### config.mk
export PLATFORM = asap7
export DESIGN_NAME = clk_pattern_gen
export DESIGN_NICKNAME = d
export VERILOG_FILES = /design/src/rtl/clk_pattern_gen.sv
export SDC_FILE = /design/constraint.sdc
export NUM_CORES = 1
export LEC_CHECK = 0
export BUFFER_PORTS_ARGS = -buffer_cell BUFx2_ASAP7_75t_R
export CORE_MARGIN = 1
export CORE_UTILIZATION = 50
export CORNER = WC
export CTS_CLUSTER_SIZE = 20
export DETAILED_ROUTE_END_ITERATION = 10
export PLACE_DENSITY = 0.7
export SKIP_CTS_REPAIR_TIMING = 1
export SYNTH_ARGS = -nofsm -noshare
export SYNTH_HDL_FRONTEND = slang
export SYNTH_SLANG_ARGS = --single-unit
### constraint.sdc
# times in ps, capacitances in fF
create_clock -name clk -period 1440 [get_ports clk]
set_input_delay 144 -clock clk [delete_from_list [all_inputs] [get_ports clk]]
set_output_delay 144 -clock clk [all_outputs]
set_load 1 [all_outputs]
### src/rtl/clk_pattern_gen.sv
// -----------------------------------------------------------------------------
// clk_pattern_gen
//   Programmable clock-pattern generator running from the system clock.
//   clk_out is a registered waveform: an optional phase delay after start, then
//   repeating periods of ton high cycles followed by toff low cycles.
//   A new configuration is taken over a valid/ready port into a pending slot and
//   only becomes active at a period boundary, so clk_out never glitches.
//
// Ports
//   clk         system clock, rising edge
//   rst         asynchronous active-high reset
//   en          run request (level); a stop takes effect only at a period end
//   cfg_valid   config offered this cycle
//   cfg_ready   pending slot empty, config can be accepted
//   cfg_phase   cycles from start to first rising edge of clk_out
//   cfg_ton     high cycles per period (>= 1)
//   cfg_toff    low cycles per period (>= 1)
//   cfg_err     one-cycle pulse when an accepted offer had ton or toff of zero
//   clk_out     generated waveform (registered)
//   rise_pulse  one-cycle pulse on the first high cycle of each period
//   busy        generator not idle
// -----------------------------------------------------------------------------
module clk_pattern_gen #(
    parameter int unsigned CNT_W = 16
) (
    input  logic             clk,
    input  logic             rst,
    input  logic             en,
    input  logic             cfg_valid,
    output logic             cfg_ready,
    input  logic [CNT_W-1:0] cfg_phase,
    input  logic [CNT_W-1:0] cfg_ton,
    input  logic [CNT_W-1:0] cfg_toff,
    output logic             cfg_err,
    output logic             clk_out,
    output logic             rise_pulse,
    output logic             busy
);

    localparam logic [1:0] S_IDLE  = 2'd0;
    localparam logic [1:0] S_PHASE = 2'd1;
    localparam logic [1:0] S_HIGH  = 2'd2;
    localparam logic [1:0] S_LOW   = 2'd3;

    localparam logic [CNT_W-1:0] CNT_ZERO = '0;
    localparam logic [CNT_W-1:0] CNT_ONE  = {{(CNT_W-1){1'b0}}, 1'b1};

    logic [1:0]       r_state;
    logic [CNT_W-1:0] r_cnt;

    logic             r_act_v;
    logic [CNT_W-1:0] r_act_ph;
    logic [CNT_W-1:0] r_act_ton;
    logic [CNT_W-1:0] r_act_toff;

    logic             r_pend_v;
    logic [CNT_W-1:0] r_pend_ph;
    logic [CNT_W-1:0] r_pend_ton;
    logic [CNT_W-1:0] r_pend_toff;

    logic             r_clk_out;
    logic             r_rise;
    logic             r_err;

    logic [1:0]       w_state_d;
    logic [CNT_W-1:0] w_cnt_d;
    logic             w_apply;
    logic             w_accept;
    logic             w_cfg_bad;
    logic             w_cnt_last;
    logic [CNT_W-1:0] w_eff_ph;
    logic [CNT_W-1:0] w_eff_ton;

    assign w_accept   = cfg_valid && !r_pend_v;
    assign w_cfg_bad  = (cfg_ton == CNT_ZERO) || (cfg_toff == CNT_ZERO);
    assign w_cnt_last = (r_cnt == CNT_ONE);

    // Every counter load point is also a pending-apply point, so the load value
    // comes from the pending slot whenever it is occupied.
    assign w_eff_ph  = r_pend_v ? r_pend_ph  : r_act_ph;
    assign w_eff_ton = r_pend_v ? r_pend_ton : r_act_ton;

    always_comb begin
        w_state_d = r_state;
        w_cnt_d   = r_cnt;
        w_apply   = 1'b0;
        case (r_state)
            S_IDLE: begin
                w_apply = r_pend_v;
                if (en && r_act_v) begin
                    if (w_eff_ph == CNT_ZERO) begin
                        w_state_d = S_HIGH;
                        w_cnt_d   = w_eff_ton;
                    end else begin
                        w_state_d = S_PHASE;
                        w_cnt_d   = w_eff_ph;
                    end
                end
            end
            S_PHASE: begin
                if (!en) begin
                    w_state_d = S_IDLE;
                    w_cnt_d   = CNT_ZERO;
                end else if (w_cnt_last) begin
                    w_apply   = r_pend_v;
                    w_state_d = S_HIGH;
                    w_cnt_d   = w_eff_ton;
                end else begin
                    w_cnt_d = r_cnt - CNT_ONE;
                end
            end
            S_HIGH: begin
                // Active config cannot change inside a period, so toff is stable.
                if (w_cnt_last) begin
                    w_state_d = S_LOW;
                    w_cnt_d   = r_act_toff;
                end else begin
                    w_cnt_d = r_cnt - CNT_ONE;
                end
            end
            S_LOW: begin
                if (w_cnt_last) begin
                    w_apply = r_pend_v;
                    if (en) begin
                        w_state_d = S_HIGH;
                        w_cnt_d   = w_eff_ton;
                    end else begin
                        w_state_d = S_IDLE;
                        w_cnt_d   = CNT_ZERO;
                    end
                end else begin
                    w_cnt_d = r_cnt - CNT_ONE;
                end
            end
            default: begin
                w_state_d = S_IDLE;
                w_cnt_d   = CNT_ZERO;
            end
        endcase
    end

    always_ff @(posedge clk or posedge rst) begin
        if (rst) begin
            r_state <= S_IDLE;
            r_cnt   <= CNT_ZERO;
        end else begin
            r_state <= w_state_d;
            r_cnt   <= w_cnt_d;
        end
    end

    // Apply and accept are exclusive: accept needs an empty pending slot,
    // apply needs an occupied one.
    always_ff @(posedge clk or posedge rst) begin
        if (rst) begin
            r_act_v     <= 1'b0;
            r_act_ph    <= CNT_ZERO;
            r_act_ton   <= CNT_ZERO;
            r_act_toff  <= CNT_ZERO;
            r_pend_v    <= 1'b0;
            r_pend_ph   <= CNT_ZERO;
            r_pend_ton  <= CNT_ZERO;
            r_pend_toff <= CNT_ZERO;
            r_err       <= 1'b0;
        end else begin
            r_err <= w_accept && w_cfg_bad;
            if (w_apply) begin
                r_act_v    <= 1'b1;
                r_act_ph   <= r_pend_ph;
                r_act_ton  <= r_pend_ton;
                r_act_toff <= r_pend_toff;
                r_pend_v   <= 1'b0;
            end else if (w_accept && !w_cfg_bad) begin
                r_pend_v    <= 1'b1;
                r_pend_ph   <= cfg_phase;
                r_pend_ton  <= cfg_ton;
                r_pend_toff <= cfg_toff;
            end
        end
    end

    // clk_out follows the HIGH state one cycle later; the cycle before a high
    // phase is always low (PHASE, LOW or IDLE), so a low r_clk_out marks the
    // first high cycle.
    always_ff @(posedge clk or posedge rst) begin
        if (rst) begin
            r_clk_out <= 1'b0;
            r_rise    <= 1'b0;
        end else begin
            r_clk_out <= (r_state == S_HIGH);
            r_rise    <= (r_state == S_HIGH) && !r_clk_out;
        end
    end

    assign cfg_ready  = !r_pend_v;
    assign cfg_err    = r_err;
    assign clk_out    = r_clk_out;
    assign rise_pulse = r_rise;
    assign busy       = (r_state != S_IDLE);

endmodule
==> results.md, run 1 <==
- CTS tree: done
- Async SR Flop Fraction: 1.00
- GRT Util Overall: 0.0973
- Num ports: 57
- Critical Path End Type: flip-flop
- DR WL/cell: 2.17 µm
- Predominant post-synthesis flop cell: DFFASRHQNx1
- Final Net Count: 832
- Top-count cell post-synth: DFFASRHQNx1
- Starting Density: 0.506
- Largest net degree at the start of global routing: 94
- Sequential area share after synthesis: 0.467
- Share of cells above drive strength 1: 0.345
- Synthesized area: just under 100 µm²
- Placer congestion estimate: between 0.5 and 0.6
- Core ar.: 191 µm²
- Synth cell types: 37
- Total wire length: 1940 µm
- CP cell instances: INVx2 -> AND2x2 -> OA211x2 -> OA21x2 -> BUFx2 -> AND2x2 -> AOI21x1
- Root Buffer: BUFx4
- CP delay by family, top: buffers and inverters
- Hold_ws: 44.0 ps
- Relative slew slack: 0.105
- Tightest Hold Check Type: primary input to flip-flop
- Total negative slack: 0 ps
- Most frequent CP cell: AND2x2
- Net Sw Frac: 0.367
- DRT iter0 DRCs: 230
- Reg clk slew, reported paths: 21 ps
- Critical path data arrival time: between 700 and 800 ps
- Worst path max stage delay: around 130 ps
- CP Data Required Time: roughly 1500 ps
- Ys Warns: 1
- Post-DP HPWL: 1400 µm
- Sw power: between 0.15 and 0.2 mW
- Antenna Nets Post-Route: 0
- Via Count: 6626
- Core Util, Final: 0.574
- CP Max Fanout: 35
- Crit path buf inv count: 2
- DRC Markers: 0
- Largest cells by area after synthesis: DFFASRHQNx1 (47%), OA21x2 (8.8%), AOI21x1 (7.1%), AND2x2 (6.8%), NAND2x1 (6.7%)
- Fin. max-slew vios: 0
- Final period util: 0.460
- Placed inst area: 105 µm²
- Global route overflow: 0
- Global-route wire length before repair: 3070 µm
- Storage cell area: 45.1 µm²
- Vias per Instance: 7.41
- FILL cells: 988
- CTS H-tree lvls: 4
- Post-route cell area: 110 µm²
- Status: finished, final reports clean
- Yosys top cell by area: DFFASRHQNx1
- Internal: 0.279 mW
- # diodes: 0
- Power density cells: 4030 nW/µm²
- Combinational power share: 0.426
- Tightest Pin Transition: ~290 ps
- Total CTS buffers: 17
- Clock insertion delay at the later pin of the skew report: 125 ps
- Syn_area_per_cell: around 0.16 µm²
- Total Power: 0.442 mW
- Std-Cell Rows: between 50 and 60
- Max Cap Viol: 0
- Number of port buffers: 56
- Post-synth top cells: DFFASRHQNx1 (119), OA21x2 (83), AND2x2 (75)
- Clock group share of total power: 0.189
- Kind of start point of the critical path: flip-flop
- Area of the multi-input gates: 45.1 µm²
- Yosys reg bits: roughly 120
- Leakage power: just over 1000 nW
- Min cycle time layout: 662 ps
- Area delta synth->final: 13.5%
- Post-Synthesis Cells: around 620
- Area share of the largest cell type after synthesis: 0.467
- Vias in the first global route: 5996
- Maximum vdd drop: 1.30 mV
- RSZ-0062 raised after global routing: false
- Fin. Hold Viols: 0
- Crit path kind: flip-flop to flip-flop
- Sequential power share: 0.385
- DRT Pass-1 Iters: 6
- Die span in x: 15.9 µm
- Max Clock Skew: 8.50 ps
- Slowest stage cell, crit path: DFFASRHQNx1
- Clk buf depth: 2
- Die Height: 15.9 µm
- Endpoints failing setup: 0
- # clock sinks: 119
- Die area: between 200 and 300 µm²
- Fmax: 1.51 GHz
[metal layers]
metal	up-vias	track usage	routed length, µm
M1	2376	-	-
M2	3719	0.236	722
M3	453	0.181	926
M4	78	0.0323	214
M5	0	0.0321	77
M6	0	0	0
M7	-	0	0
[registers in the layout, summed over array words and instances, names as in the netlist]
signal,cells
cfg_err,1
clk_out,1
r_act_ph,16
r_act_toff,16
r_act_ton,16
r_act_v,1
r_cnt,16
r_pend_ph,16
r_pend_toff,16
r_pend_ton,16
r_pend_v,1
r_state,2
rise_pulse,1
[layout make-up]
class                   instances  share of cell area
clock buffers                  26              0.0428
clock inverters                 5             0.00386
inverters                      32              0.0140
multi-input cells             429               0.411
flip-flops and latches        119               0.411
well taps                     102              0.0271
tie cells                     119              0.0475
repair buffers                 62              0.0420
[cells by family (layout without fill, tap and decap cells)]
group / Yosys count / in the layout / synth area share
buf+inv: 74 / 125 / 0.0661
xor+xnor: 9 / 9 / 0.0149
simple gates: 202 / 202 / 0.199
flops: 119 / 119 / 0.467
other cells: 1 / 119 / 0.000452
compound gates: 218 / 218 / 0.253
[worst paths after layout]
kind	start	to	slack, ps	cells past startpoint
worst max-delay path	r_state[0]	r_act_ton[0]	778	7
worst min-delay path	cfg_valid	cfg_err	44	2
worst max register to register	r_state[0]	r_act_ton[0]	778	7
worst min register to register	r_act_ton[10]	r_act_ton[10]	82	1
max in group asynchronous	rst	r_pend_ph[13]	1139	3
min in group asynchronous	rst	r_pend_ton[15]	67	2
[per-stage QoR]
step           setup WS, ps  std cells
5_1_grt                 761        894
2_1_floorplan           733        741
4_1_cts                 786        894
3_3_place_gp            801        863
6_report                778        894
3_5_place_dp            791        863
[power groups by stage]
stage	sequential [mW]	clock, mW	combinational, mW
finish	0.170	0.0835	0.188
global route	0.173	0.0869	0.198
CTS	0.170	0.0844	0.188
detailed placement	0.171	0	0.187
global placement	0.171	0	0.185
floorplan	0.164	0	0.180
[cell usage in the layout (no fill, tap or decap), types with 7 or more instances in the layout]
cell and n:
AND3x1 17, AOI21x1 59, XNOR2x2 9, OA21x2 83
AO32x1 16, BUFx10 18, TIEHIx1 119, INVx1 29
BUFx2 63, AO21x1 28, AO221x1 7, NAND2x1 74
AND4x1 8, AND2x2 75, DFFASRHQNx1 119
(Power assumes the default switching activity.)
==> inputs of run 2 (changes only) <==
==> constraint.sdc (replaced) <==
# times in ps, capacitances in fF
create_clock -name clk -period 635 [get_ports clk]
set_input_delay 63.5 -clock clk [delete_from_list [all_inputs] [get_ports clk]]
set_output_delay 63.5 -clock clk [all_outputs]
set_load 1 [all_outputs]
==> run 2 against run 1 <==
  * Die area unchanged
  * Sequential power up 130%
  * Routed wire length up 4.5%
  * Highest routed layer unchanged
==> results.md, run 2 (synthesis results as in run 1) <==
- Critical path data arrival time: 639 ps (-106 ps)
- Post-route cell area: 118 µm² (+7.4%)
- Area delta synth->final: 21.8%
- Die area: 253 µm² (unchanged)
- Global route overflow: 0 (unchanged)
- Critical Path End Type: flip-flop
- # clock sinks: 119 (unchanged)
- Global-route wire length before repair: 3120 µm (+1.6%)
- Power density cells: 8640 nW/µm² (+110%)
- DR WL/cell: 2.03 µm (-6.5%)
- Fmax: 1.82 GHz (+20%)
- Most frequent cells in the layout: BUFx2 (162), DFFASRHQNx1 (119), TIEHIx1 (119)
- Worst setup path endpoint: r_cnt[4]
- # diodes: 0 (unchanged)
- Max Cap Viol: 0 (unchanged)
- Core ar.: 191 µm² (unchanged)
- Leakage power: 1120 nW (+11%)
- Area of the multi-input gates: 45.1 µm² (unchanged)
- Placed inst area: 105 µm² (+0.71%)
- Num ports: 57 (unchanged)
- Crit path kind: flip-flop to flip-flop
- Share of cells above drive strength 1: 0.422 (+0.0774)
- Die span in x: 15.9 µm (unchanged)
- Relative slew slack: 0.201 (+0.0953)
- GRT Util Overall: 0.0994 (+0.00211)
- R2R cell count: 7 (unchanged)
- RR Endpoint: r_cnt[4]
- Maximum vdd drop: 2.73 mV (+110%)
- Post-DP HPWL: 1430 µm (+2.1%)
- Final period util: 0.865 (+0.406)
- CP Data Required Time: 724 ps (-799 ps)
- CTS H-tree lvls: 4 (unchanged)
- Clock insertion delay at the later pin of the skew report: 125 ps (about the same)
- Number of port buffers: 56 (unchanged)
- Status: finished, final reports clean
- CP Max Fanout: 38 (+8.6%)
- Endpoints failing setup: 0 (unchanged)
- Root Buffer: BUFx4
- DRT iter0 DRCs: 156 (-32%)
- Critical path origin: r_pend_v
- Clk buf depth: 2 (unchanged)
- Fin. Hold Viols: 0 (unchanged)
- Reg clk slew, reported paths: 21 ps (about the same)
- DRC Markers: 0 (unchanged)
- Placer congestion estimate: 0.577 (+0.89%)
- DRT Pass-1 Iters: 5 (-1)
- RSZ-0062 raised after global routing: false
- Total CTS buffers: 17 (unchanged)
- Kind of start point of the critical path: flip-flop
- Via Count: 6957 (+5.0%)
- Vias per Instance: 6.96 (-6.1%)
- Vias in the first global route: 6030 (+0.57%)
- Storage cell area: 45.1 µm² (unchanged)
- Min cycle time layout: 549 ps (-112 ps)
- Antenna Nets Post-Route: 0 (unchanged)
- Worst reg2reg setup slack: 86 ps (-693 ps)
- Std-Cell Rows: 51 (unchanged)
- FILL cells: 977 (-1.1%)
- Hold_ws: 13.6 ps (-30.4 ps)
- Die Height: 15.9 µm (unchanged)
- Largest net degree at the start of global routing: 67 (-29%)
- Fin. max-slew vios: 0 (unchanged)
- Tightest Hold Check Type: primary input to asynchronous set/reset pin
- CTS tree: done
- Tightest Pin Transition: 256 ps (-30.5 ps)
- Total negative slack: 0 ps (unchanged)
- Final Net Count: 938 (+13%)
- Max Clock Skew: 8.80 ps (+0.298 ps)
- Starting Density: 0.506 (unchanged)
- Total wire length: 2030 µm (+4.5%)
- Commonest non-fill, non-tap cell in the layout: BUFx2
- R2r startpoint: r_pend_v
[run 2: cell count changes in the layout (fill, tap and decap cells not counted)]
cell,previous run,this run
INVx6,1,2
BUFx10,18,19
INVx5,1,3
BUFx8,4,2
BUFx2,63,162
BUFx3,1,0
BUFx6f,1,3
BUFx5,0,4
[run 2: worst max-delay path: stages, from the launching register on]
cell and delay [ps]:
DFFASRHQNx1 111, BUFx5 83, AND5x1 70, AO21x1 33, AND5x2 90, AND3x1 55
OA21x2 32, OA33x2 36
[run 2: worst min path at each step]
stage                  startpoint             to  slack [ps]
detailed placement  r_act_ton[13]  r_act_ton[13]          83
CTS                     cfg_valid        cfg_err         -37
global route                  rst  r_pend_ton[2]          14
global placement     r_act_ton[9]   r_act_ton[9]          82
floorplan               cfg_valid        cfg_err          65
finish                        rst  r_pend_ton[2]          14
[run 2: where the power goes]
part           total, mW  leakage, nW  internal (mW)  switching [mW]
Clock              0.191          102          0.117          0.0738
Combinational      0.441          703          0.219           0.221
Sequential         0.386          317          0.303          0.0829
Total               1.02         1120          0.639           0.377
[run 2: area by class of cell]
class / count / area share
clock buffer: 23 / 0.0374
multi-input combinational: 429 / 0.383
timing repair buffer: 168 / 0.107
inverter: 32 / 0.0130
tie: 119 / 0.0442
sequential: 119 / 0.383
clock inverter: 8 / 0.00632
tap: 102 / 0.0253
[run 2: through the flow]
step	power, mW	instances	utilization	setup WS (ps)
floorplan	0.778	741	-	8.34
global placement	0.812	869	0.551	99.2
detailed placement	0.819	869	0.551	97.0
CTS	1.01	900	0.578	89.5
global route	1.05	1000	0.616	73.6
finish	1.02	1000	0.616	85.6
[run 2: metal layers]
layer | GRT usage | up-vias | wire length, µm
M1 | - | 2588 | -
M4 | 0.0350 | 72 | 215
M6 | 0 | 0 | 0
M5 | 0.0260 | 0 | 70
M2 | 0.240 | 3844 | 751
M7 | 0 | - | 0
M3 | 0.189 | 453 | 991
